<file path="src/rtl/instr_fetch_decode.sv">
// instr_fetch_decode: fetch/decode/control sequencer for the 8-bit two-register CPU (IFD_SINGLE_STEP_EN adds step input and PAUSE state)
module instr_fetch_decode #(
  parameter int PC_W        = 5,
  parameter int RESET_PC    = 0,
  parameter int ACK_TIMEOUT = 15
) (
  input  logic            clk,
  input  logic            rst_n,
  output logic            imem_req,
  output logic [PC_W-1:0] imem_addr,
  input  logic            imem_ack,
  input  logic [7:0]      imem_data,
  input  logic            mem_done,
`ifdef IFD_SINGLE_STEP_EN
  input  logic            step,
`endif
  output logic [2:0]      opcode_out,
  output logic            rs_out,
  output logic            rd_out,
  output logic [7:0]      imm_out,
  output logic            wb_en,
  output logic            halted,
  output logic            fault
);
  localparam logic [2:0] OP_NOP = 3'd0, OP_LW = 3'd3, OP_SW = 3'd5, OP_JMP = 3'd6, OP_HALT = 3'd7;
  typedef enum logic [2:0] {
    FETCH, DECODE, EXEC, MEMWAIT, WB, HALT, FAULT
`ifdef IFD_SINGLE_STEP_EN
    , PAUSE
`endif
  } state_t;
  state_t state, next_state, ret;
  logic [PC_W-1:0] pc, pc_nx;
  logic [7:0] ir, tcnt, tcnt_nx;
  logic [2:0] op;
  logic mem_op;
  assign op = ir[7:5];
  assign mem_op = op == OP_LW || op == OP_SW;
  assign opcode_out = op;
  assign rs_out = ir[4];
  assign rd_out = ir[3];
  assign imm_out = op == OP_JMP ? {{3{ir[4]}}, ir[4:0]} : {{5{ir[2]}}, ir[2:0]};
  assign imem_addr = pc;
  assign wb_en = state == WB;
  assign halted = state == HALT;
  assign fault = state == FAULT;
`ifdef IFD_SINGLE_STEP_EN
  logic armed;
  assign ret = PAUSE;
  always_ff @(posedge clk or negedge rst_n)
    if (!rst_n) armed <= 1'b0;
    else armed <= state == PAUSE && step && armed ? 1'b0 : armed | ~step;
`else
  assign ret = FETCH;
`endif
  always_comb begin
    next_state = state;
    pc_nx = pc;
    tcnt_nx = '0;
    case (state)
      FETCH: begin
        next_state = !imem_req ? FETCH : imem_ack ? DECODE : tcnt == 8'(ACK_TIMEOUT - 1) ? FAULT : FETCH;
        tcnt_nx = imem_req && !imem_ack ? tcnt + 8'd1 : '0;
      end
      DECODE: next_state = EXEC;
      EXEC: begin
        next_state = op == OP_HALT ? HALT : mem_op ? MEMWAIT : op == OP_NOP || op == OP_JMP ? ret : WB;
        pc_nx = op == OP_JMP ? pc + PC_W'($signed(imm_out)) : op == OP_HALT || mem_op ? pc : pc + PC_W'(1);
      end
      MEMWAIT: if (mem_done) begin
        next_state = op == OP_LW ? WB : ret;
        pc_nx = pc + PC_W'(1);
      end
      WB: next_state = ret;
`ifdef IFD_SINGLE_STEP_EN
      PAUSE: next_state = step && armed ? FETCH : PAUSE;
`endif
      default: ;
    endcase
  end
  always_ff @(posedge clk or negedge rst_n)
    if (!rst_n) begin
      state <= FETCH;
      pc <= PC_W'(RESET_PC);
      ir <= '0;
      tcnt <= '0;
      imem_req <= 1'b0;
    end else begin
      state <= next_state;
      pc <= pc_nx;
      tcnt <= tcnt_nx;
      imem_req <= next_state == FETCH;
      if (state == FETCH && imem_req && imem_ack) ir <= imem_data;
    end
endmodule

</file>
<file path="config.mk">
export PLATFORM = asap7
export DESIGN_NAME = instr_fetch_decode
export DESIGN_NICKNAME = d
export VERILOG_FILES = /design/src/rtl/instr_fetch_decode.sv
export SDC_FILE = /design/constraint.sdc
export NUM_CORES = 1
export LEC_CHECK = 0
export ABC_AREA = 0
export BUFFER_PORTS_ARGS = -buffer_cell BUFx2_ASAP7_75t_R
export CAP_MARGIN = 10
export CORE_UTILIZATION = 55
export CORNER = BC
export DETAILED_ROUTE_END_ITERATION = 12
export PLACE_DENSITY_LB_ADDON = 0.15
export SYNTH_ARGS = -nofsm -noshare
export SYNTH_HDL_FRONTEND = slang
export SYNTH_SLANG_ARGS = --single-unit
export TNS_END_PERCENT = 1
</file>
<file path="constraint.sdc">
# times in ps, capacitances in fF
create_clock -name clk -period 470 [get_ports clk]
set_clock_uncertainty 20 [all_clocks]
set_input_delay 47 -clock clk [delete_from_list [all_inputs] [get_ports clk]]
set_output_delay 47 -clock clk [all_outputs]
set_load 5 [all_outputs]
</file>
==> flow_metrics.env, run 1 <==
export IMPL_track_usage_pct=7.68
export IMPL_start_kind="flip-flop"
export IMPL_whs_path_depth=2
export IMPL_ir_worst_vdd_mv=1.32
export IMPL_core_um2=39.2
export IMPL_synthCells=158
export IMPL_final_antenna_net_count=0
export IMPL_netlist_area_leader_share_pct=42.7
export IMPL_num_rows=23
export IMPL_finalNonFillerCells=257
export IMPL_areaGrowthSynthToFinish_pct=19.7
export IMPL_m2Wirelength_um=131
export IMPL_critPathArrivalTime_ps=230
export IMPL_die_y_um=8.35
export IMPL_multi_input_area_um2=10.9
export IMPL_dr_pass1_iters=2
export IMPL_drcViolationCount=0
export IMPL_vias=1552
export IMPL_layout_common_cells="BUFx2, DFFASRHQNx1, TIEHIx1"
export IMPL_final_max_slew_viol_count=0
export IMPL_holdWs_ps=1.84
export IMPL_viasPerCell=6.04
export IMPL_critPathBufInv=3
export IMPL_seq_area_um2=9.48
export IMPL_crit_type="reg2out"
export IMPL_ys_warn_count=1
export IMPL_fillCellCount=235
export IMPL_status="complete, no violations"
export IMPL_dr_first_iter_drc_count=19
export IMPL_m3_length_um=212
export IMPL_io_pins=34
export IMPL_grt_pass1_vias=1511
export IMPL_fin_nets=226
export IMPL_leakage_uw=0.0149
export IMPL_clk_latency_ps=37
export IMPL_clockRootBuffer="BUFx2"
export IMPL_final_common_cell="BUFx2"
export IMPL_hp_class="in2reg"
export IMPL_clkSinkCount=25
export IMPL_setup_worst_path_end_class="output pin"
export IMPL_fmax_mhz=3370
export IMPL_path_cells="INVx1 > AND3x1 > NOR2x1 > AO21x1 > INVx2 > BUFx2"
export IMPL_final_hold_viol_count=0
export IMPL_synth_avg_cell_area_um2=0.141
export IMPL_wirelength_um=403
export IMPL_io_buffers=33
export IMPL_hpwl_um=321
export IMPL_post_dp_cell_area_um2=26.2
export IMPL_period_share_pct=63.2
export IMPL_cp_required_ps=403
export IMPL_synth_seq_cells=25
export IMPL_die_area_um2=69.8
export IMPL_post_route_min_period_ps=297
export IMPL_slew_headroom_pct=74.0
export IMPL_power_density_nw_per_um2=3360
export IMPL_place_congestion=0.495
export IMPL_cts_tree="built"
export IMPL_drv_cap=0
export IMPL_grt_pass1_wl_um=674
export IMPL_wl_m4_um=36
export IMPL_fin_util_pct=67.7
export IMPL_grt_max_degree=26
export IMPL_n_antenna_cell=0
export IMPL_setup_viol=0
export IMPL_wl_per_cell_um=1.57
export IMPL_yosysTopAreaCell="DFFASRHQNx1"
export IMPL_seq_area_frac_synth_pct=42.7
export IMPL_synth_area_leaders="DFFASRHQNx1, AO21x1, OA21x2"
export IMPL_ys_types=36
export IMPL_grt_overflow=0
export IMPL_critPathMaxFanout=9
export IMPL_finalSetupTns_ps=0
export IMPL_syn_area_um2=22.2
export IMPL_critical_path_max_stage_delay_ps=54
export IMPL_worstRegToRegCells=9
export IMPL_drive_gt1_share_pct=36.5
export IMPL_die_x_um=8.35
export IMPL_cts_buffers=3
export IMPL_dp_cells=252
export IMPL_clockBufferDepth=2
export IMPL_clk_pin_slew_ps=29
export IMPL_rsz0062_at_grt="no"
export IMPL_htreeDepth=1
export IMPL_path_delay_family="simple AND/OR/NAND/NOR gates"
export IMPL_initial_core_util_pct=56.6
export IMPL_cpMaxStageDelayCell="DFFASRHQNx1"
export IMPL_worstMarginPinSlew_ps=83.2
export IMPL_final_cell_area_um2=26.6
export IMPL_path_depth=6
area by class of cell:
cell class                      instances  share of cell area [%]
Multi-Input combinational cell        100                    40.9
Clock buffer                            4                    1.10
Tie cell                               25                    4.11
Sequential cell                        25                    35.7
Tap cell                               46                    5.05
Inverter                               23                    3.84
Timing Repair Buffer                   34                    9.33
metrics by stage:
step / worst slack (ps) / power [uW]
floorplan: 190 / 52.0
global placement: 183 / 55.7
detailed placement: 177 / 55.7
CTS: 172 / 90.1
global route: 161 / 92.2
finish: 173 / 89.2
metal layers:
layer / share of wire, % / global-route usage [%] / vias up
M4: 8.9 / 2.30 / 27
M3: 53 / 17.1 / 90
M2: 33 / 15.2 / 841
M1: - / - / 594
M7: 0 / 0 / -
M6: 0 / 0 / 0
M5: 5.5 / 2.86 / 0
kinds of logic after synthesis:
logic type,after synthesis,share of synthesized area [%]
flops,25,42.7
fa+ha+maj,4,3.02
other cells,1,0.197
compound gates,42,19.2
simple gates,45,20.0
buf+inv,32,8.14
xor+xnor,9,6.70
timing repair:
item | CTS | global route
endpoints found under the setup margin | 0 | 0
hold buffers | 1 | 0
endpoints found under the hold margin | 12 | 0
setup buffers | 0 | 0
gates resized for setup | 0 | 0
state kept, by name (all words and copies together), names as in the netlist:
signal	cells
state	3
imem_req	1
tcnt	8
ir	8
imem_addr	5
cell usage after synthesis:
cell type    number
AND2x2            1
XNOR2x1           3
NAND2x2           1
OR5x1             2
DFFASRHQNx1      25
FAx1              2
NOR2x1            2
AND4x1            2
OR2x2             6
AND5x1            1
INVx2             1
OR4x2             1
MAJx2             2
BUFx2             4
BUFx3             4
AND3x1            9
AO21x1           18
INVx1            22
NAND3x1           2
OR4x1             1
OR3x2             1
AND2x4            1
OAI22x1           1
BUFx6f            1
OAI21x1           1
AOI21x1           5
OA21x2           13
OR3x4             1
XOR2x2            2
OR2x4             1
TIEHIx1           1
OR3x1             2
NAND2x1          11
OA22x2            2
OA211x2           2
XNOR2x2           4
power breakdown:
part / internal, uW / switching, uW
Clock: 11.5 / 23.4
Sequential: 47.7 / 0
Combinational: 1.85 / 4.76
path summary, 6_finish.rpt:
kind                                    from      endpoint  slack (ps)
max in group asynchronous              rst_n       tcnt[0]         401
worst max register to register         ir[7]  imem_addr[4]         173
worst min register to register  imem_addr[4]  imem_addr[4]          22
worst max-delay path                   ir[7]    imm_out[3]         173
min in group asynchronous              rst_n  imem_addr[3]          10
worst min-delay path            imem_data[7]         ir[7]           2
Note: power is estimated with default switching activity, not from simulation.
==> run 2: changes to the inputs <==
--- a/config.mk
+++ b/config.mk
@@ -8,7 +8,7 @@
 export ABC_AREA = 0
 export BUFFER_PORTS_ARGS = -buffer_cell BUFx2_ASAP7_75t_R
 export CAP_MARGIN = 10
-export CORE_UTILIZATION = 55
+export CORE_UTILIZATION = 50
 export CORNER = BC
 export DETAILED_ROUTE_END_ITERATION = 12
 export PLACE_DENSITY_LB_ADDON = 0.15
==> constraint.sdc (replaced) <==
# times in ps, capacitances in fF
create_clock -name clk -period 255 [get_ports clk]
set_clock_uncertainty 20 [all_clocks]
set_input_delay 25.5 -clock clk [delete_from_list [all_inputs] [get_ports clk]]
set_output_delay 25.5 -clock clk [all_outputs]
set_load 5 [all_outputs]
==> run 2 against run 1 <==
  * Worst hold slack improved by 0.25 ps
  * Cell area grew 8.7%
  * Setup slack worse by 170 ps
  * Global-route usage down 0.26 points
  * Highest routed layer unchanged
  * Wire length is 8.2% higher
  * Combinational power rose to 2.8 times the previous value
  * Critical endpoint is now imem_addr[4]
  * Power is 94% higher
  * Sequential share of layout area decreased by 2.8 points
==> flow_metrics.env, run 2 (synthesis gave the netlist of run 1 again) <==
export IMPL_critPathArrivalTime_ps=253
export IMPL_final_hold_viol_count=0
export IMPL_start_kind="flip-flop"
export IMPL_hpwl_um=338
export IMPL_grt_overflow=0
export IMPL_finalSetupTns_ps=0
export IMPL_core_um2=42.7
export IMPL_track_usage_pct=7.42
export IMPL_worstMarginPinSlew_ps=81.0
export IMPL_cpMaxStageDelayCell="DFFASRHQNx1"
export IMPL_die_x_um=8.66
export IMPL_wl_per_cell_um=1.52
export IMPL_leakage_uw=0.0170
export IMPL_fin_util_pct=67.7
export IMPL_wl_m4_um=35
export IMPL_drive_gt1_share_pct=45.4
export IMPL_grt_pass1_vias=1670
export IMPL_ir_worst_vdd_mv=1.89
export IMPL_viasPerCell=5.81
export IMPL_crit_type="reg2reg"
export IMPL_critPathMaxFanout=4
export IMPL_clk_pin_slew_ps=32
export IMPL_dr_pass1_iters=2
export IMPL_cts_buffers=3
export IMPL_period_share_pct=97.6
export IMPL_final_antenna_net_count=0
export IMPL_dr_first_iter_drc_count=20
export IMPL_hp_class="in2reg"
export IMPL_slew_headroom_pct=74.7
export IMPL_critPathBufInv=1
export IMPL_vias=1663
export IMPL_fmax_mhz=4020
export IMPL_setup_viol=0
export IMPL_final_common_cell="BUFx2"
export IMPL_clkSinkCount=25
export IMPL_clk_latency_ps=37
export IMPL_setup_worst_path_end_class="flip-flop"
export IMPL_path_delay_family="flip-flops"
export IMPL_post_route_min_period_ps=249
export IMPL_m2Wirelength_um=151
export IMPL_power_density_nw_per_um2=5980
export IMPL_wirelength_um=436
export IMPL_grt_pass1_wl_um=723
export IMPL_areaGrowthSynthToFinish_pct=30.1
export IMPL_fin_nets=253
export IMPL_place_ws_ps=8.56
export IMPL_n_antenna_cell=0
export IMPL_cts_tree="built"
export IMPL_status="complete, no violations"
export IMPL_initial_core_util_pct=52.0
export IMPL_m3_length_um=235
export IMPL_die_y_um=8.66
export IMPL_clockBufferDepth=2
export IMPL_layout_common_cells="BUFx2, DFFASRHQNx1, TIEHIx1"
export IMPL_cp_required_ps=259
export IMPL_rsz0062_at_grt="no"
export IMPL_critical_path_max_stage_delay_ps=50
export IMPL_postCtsSetupBuffers=0
export IMPL_io_buffers=33
export IMPL_io_pins=34
export IMPL_drcViolationCount=0
export IMPL_fin_ws_ps=6.04
export IMPL_final_max_slew_viol_count=0
export IMPL_num_rows=24
export IMPL_grt_max_degree=26
export IMPL_clockRootBuffer="BUFx2"
export IMPL_place_congestion=0.505
export IMPL_path_cells="INVx2 > AND3x1 > NOR2x2 > AO21x2 > FAx1 > XNOR2x2 > NAND3x1 > AO21x1 > XNOR2x1"
export IMPL_die_area_um2=75.1
export IMPL_reg2reg_slack_ps=6
export IMPL_htreeDepth=1
export IMPL_drv_cap=0
==> run 2: changes by cell type in the layout (fill, tap and decap cells not counted), moves of 2 or more <==
cell   delta
INVx1     -2
BUFx3     +7
INVx2     +2
BUFx2    +19
==> run 2: layout make-up <==
| type | instances | area, um2 |
|---|---|---|
| tap | 48 | 1.40 |
| fill | 235 | 13.8 |
| clock buffer | 4 | 0.292 |
| sequential | 25 | 9.48 |
| multi-input combinational | 100 | 10.9 |
| inverter | 23 | 1.05 |
| timing repair buffer | 61 | 4.62 |
| tie | 25 | 1.09 |
==> run 2: worst reg2reg max path: stages, from the launching register on <==
cell and delay, ps:
DFFASRHQNx1 50, INVx2 12, AND3x1 29, NOR2x2 12
AO21x2 23, FAx1 18, XNOR2x2 30, NAND3x1 8
AO21x1 18, XNOR2x1 16
==> run 2: worst paths after layout <==
check / cells after the start / from / end
setup / recovery: 9 / ir[6] / imem_addr[4]
max in group asynchronous: 4 / rst_n / tcnt[3]
hold / removal: 4 / mem_done / state[0]
hold reg to reg: 2 / imem_addr[4] / imem_addr[4]
min in group asynchronous: 4 / rst_n / imem_addr[0]
setup reg to reg: 9 / ir[6] / imem_addr[4]
==> run 2: metrics by stage <==
step	cell area (um2)	hold WS (ps)	power, uW	instances
2_1_floorplan	23.4	-11.4	95.9	182
3_3_place_gp	27.1	19.9	103	262
3_5_place_dp	27.1	20.6	103	262
4_1_cts	28.8	1.55	173	286
5_1_grt	28.9	1.75	176	286
6_report	28.9	2.09	173	286
==> run 2: metal layers <==
metal / vias to the layer above / track usage [%] / part of all wire [%]
M1: 649 / - / -
M2: 903 / 14.8 / 35
M3: 92 / 16.6 / 54
M4: 19 / 2.11 / 8.0
M5: 0 / 2.21 / 3.0
M6: 0 / 0 / 0
M7: - / 0 / 0
==> run 2: report_power, final <==
group          switching (uW)  total, uW  internal, uW
sequential                  0       88.0          88.0
combinational            10.4       18.6          8.24
clock                    44.9       66.0          21.1
==> run 2: what timing repair did <==
item,CTS,global route
hold buffers,20,0
gates resized for setup,0,1
endpoints found under the hold margin,34,0
endpoints found under the setup margin,0,1
==> run 3: changes to the inputs <==
--- a/config.mk
+++ b/config.mk
@@ -10,6 +10,7 @@
 export CAP_MARGIN = 10
 export CORE_UTILIZATION = 50
 export CORNER = BC
+export CTS_BUF_LIST = BUFx8_ASAP7_75t_R BUFx16f_ASAP7_75t_R
 export DETAILED_ROUTE_END_ITERATION = 12
 export PLACE_DENSITY_LB_ADDON = 0.15
 export SYNTH_ARGS = -nofsm -noshare
==> run 3 against run 2 <==
  * Wire length down 0.46%
  * Global-route usage grew 0.067 points
  * Register-to-register slack about the same
  * Utilization increased by 0.17 points
  * Sequential power rose by 0.7%
  * Non-clock buffer count down 2
  * Clock-buffer cell count shrank 1
  * Cell area rose by 0.25%
  * Highest routed layer unchanged
  * Power increased by 20%
==> flow_metrics.env, run 3 (synthesis gave the netlist of run 1 again) <==
export IMPL_grt_pass1_vias=1657
export IMPL_die_area_um2=75.1
export IMPL_finalNonFillerCells=284
export IMPL_dr_pass1_iters=2
export IMPL_n_antenna_cell=0
export IMPL_core_um2=42.7
export IMPL_setup_viol=0
export IMPL_areaGrowthSynthToFinish_pct=30.4
export IMPL_hpwl_um=338
export IMPL_rsz0062_at_grt="no"
export IMPL_path_delay_family="XOR/XNOR gates"
export IMPL_htreeDepth=1
export IMPL_final_common_cell="BUFx2"
export IMPL_final_hold_viol_count=0
export IMPL_dr_first_iter_drc_count=21
export IMPL_finalPower_uw=207
export IMPL_pwr_share_comb_pct=8.7
export IMPL_num_rows=24
export IMPL_cpMaxStageDelayCell="DFFASRHQNx1"
export IMPL_multi_input_area_um2=10.9
export IMPL_p_clk_share_pct=48.6
export IMPL_fin_nets=251
export IMPL_initial_core_util_pct=52.0
export IMPL_setup_worst_path_end_class="flip-flop"
export IMPL_wl_per_cell_um=1.53
export IMPL_grt_pass1_wl_um=723
export IMPL_io_pins=34
export IMPL_clockBufferDepth=2
export IMPL_final_max_slew_viol_count=0
export IMPL_seq_area_um2=9.48
export IMPL_p_int_uw=151
export IMPL_path_depth=9
export IMPL_ctsResizeCount=0
export IMPL_track_usage_pct=7.49
export IMPL_holdWs_ps=1.15
export IMPL_place_congestion=0.505
export IMPL_grt_max_degree=26
export IMPL_grt_overflow=0
export IMPL_die_y_um=8.66
export IMPL_final_antenna_net_count=0
export IMPL_start_kind="flip-flop"
export IMPL_switching_share_pct=27.2
export IMPL_drcViolationCount=0
export IMPL_viasPerCell=5.89
export IMPL_worstRegToRegCells=9
export IMPL_whs_path_depth=3
export IMPL_clockRootBuffer="BUFx8"
export IMPL_die_x_um=8.66
export IMPL_wirelength_um=434
export IMPL_critPathArrivalTime_ps=251
export IMPL_ir_worst_vdd_mv=2.83
export IMPL_fillCellCount=231
export IMPL_period_share_pct=97.7
export IMPL_leakage_uw=0.0172
export IMPL_fmax_mhz=4010
export IMPL_crit_type="reg2reg"
export IMPL_clkSinkCount=25
export IMPL_cts_buffers=3
export IMPL_clk_latency_ps=36
export IMPL_layout_common_cells="BUFx2, DFFASRHQNx1, TIEHIx1"
export IMPL_netSwitchingPower_uw=56.4
export IMPL_path_cells="INVx2 > AND3x1 > BUFx3 > AO21x2 > FAx1 > XNOR2x2 > NAND3x1 > AO21x1 > XNOR2x1"
export IMPL_drv_cap=0
export IMPL_clk_pin_slew_ps=15
export IMPL_dp_cells=262
export IMPL_vias=1672
export IMPL_critical_path_max_stage_delay_ps=46
export IMPL_cp_required_ps=257
export IMPL_power_density_nw_per_um2=7160
export IMPL_status="complete, no violations"
export IMPL_power_frac_seq_pct=42.8
export IMPL_worstMarginPinSlew_ps=80.6
export IMPL_post_route_min_period_ps=249
export IMPL_critPathMaxFanout=8
export IMPL_hp_class="in2reg"
export IMPL_slew_headroom_pct=74.8
export IMPL_critPathBufInv=2
export IMPL_drive_gt1_share_pct=44.5
export IMPL_io_buffers=33
export IMPL_cts_tree="built"
[run 3: changes by cell type in the layout (fill, tap and decap cells not counted)]
cell    previous run  this run
BUFx2             57        51
BUFx3              7         8
BUFx6f             1         0
BUFx8              0         3
INVx1             20        21
[run 3: metal layers]
layer,vias up,routed length (um),GRT usage (%),share of wire (%)
M3,99,231,16.6,53
M1,645,-,-,-
M5,0,16,2.55,3.7
M7,-,0,0,0
M6,0,0,0,0
M4,21,39,2.38,9.0
M2,907,147,14.7,34
[run 3: area by class of cell]
type                            count  area share [%]
Timing Repair Buffer               59            15.3
Multi-Input combinational cell    100            37.8
Inverter                           23            3.63
Tie cell                           25            3.78
Clock buffer                        3            1.81
Tap cell                           48            4.83
Clock inverter                      1           0.151
Sequential cell                    25            32.7
[run 3: power by group through the flow]
stage | registers [uW] | clock network, uW | logic [uW]
floorplan | 91.0 | 0 | 4.92
global placement | 91.0 | 0 | 11.7
detailed placement | 91.0 | 0 | 11.8
CTS | 88.7 | 102 | 17.7
global route | 88.6 | 105 | 18.9
finish | 88.6 | 101 | 17.9
[run 3: what timing repair did]
action / in CTS / in global routing
hold endpoints to repair: 33 / 0
hold buffers: 18 / 0
setup buffers: 0 / 0
[run 3: path summary, 6_finish.rpt]
| kind | slack, ps | start | endpoint |
|---|---|---|---|
| setup reg to reg | 6 | ir[6] | imem_addr[4] |
| max in group asynchronous | 195 | rst_n | ir[3] |
| hold / removal | 1 | imem_ack | tcnt[1] |
| hold reg to reg | 22 | imem_addr[4] | imem_addr[4] |
| setup / recovery | 6 | ir[6] | imem_addr[4] |
| min in group asynchronous | 5 | rst_n | imem_addr[0] |
[run 3: worst register-to-register path, stage delays in order, from the launching register on]
cell and delay [ps]:
DFFASRHQNx1 46, INVx2 10, AND3x1 20, BUFx3 24
AO21x2 24, FAx1 18, XNOR2x2 30, NAND3x1 8
AO21x1 18, XNOR2x1 16
[run 3: per-stage QoR]
stage	setup slack, ps	instance area (um2)	setup TNS, ps	utilization (%)
floorplan	-6.27	23.4	-6.27	-
global placement	12.6	27.1	0	63.4
detailed placement	8.56	27.1	0	63.4
CTS	6.73	29.0	0	67.8
global route	0.464	29.0	0	67.8
finish	5.86	29.0	0	67.8
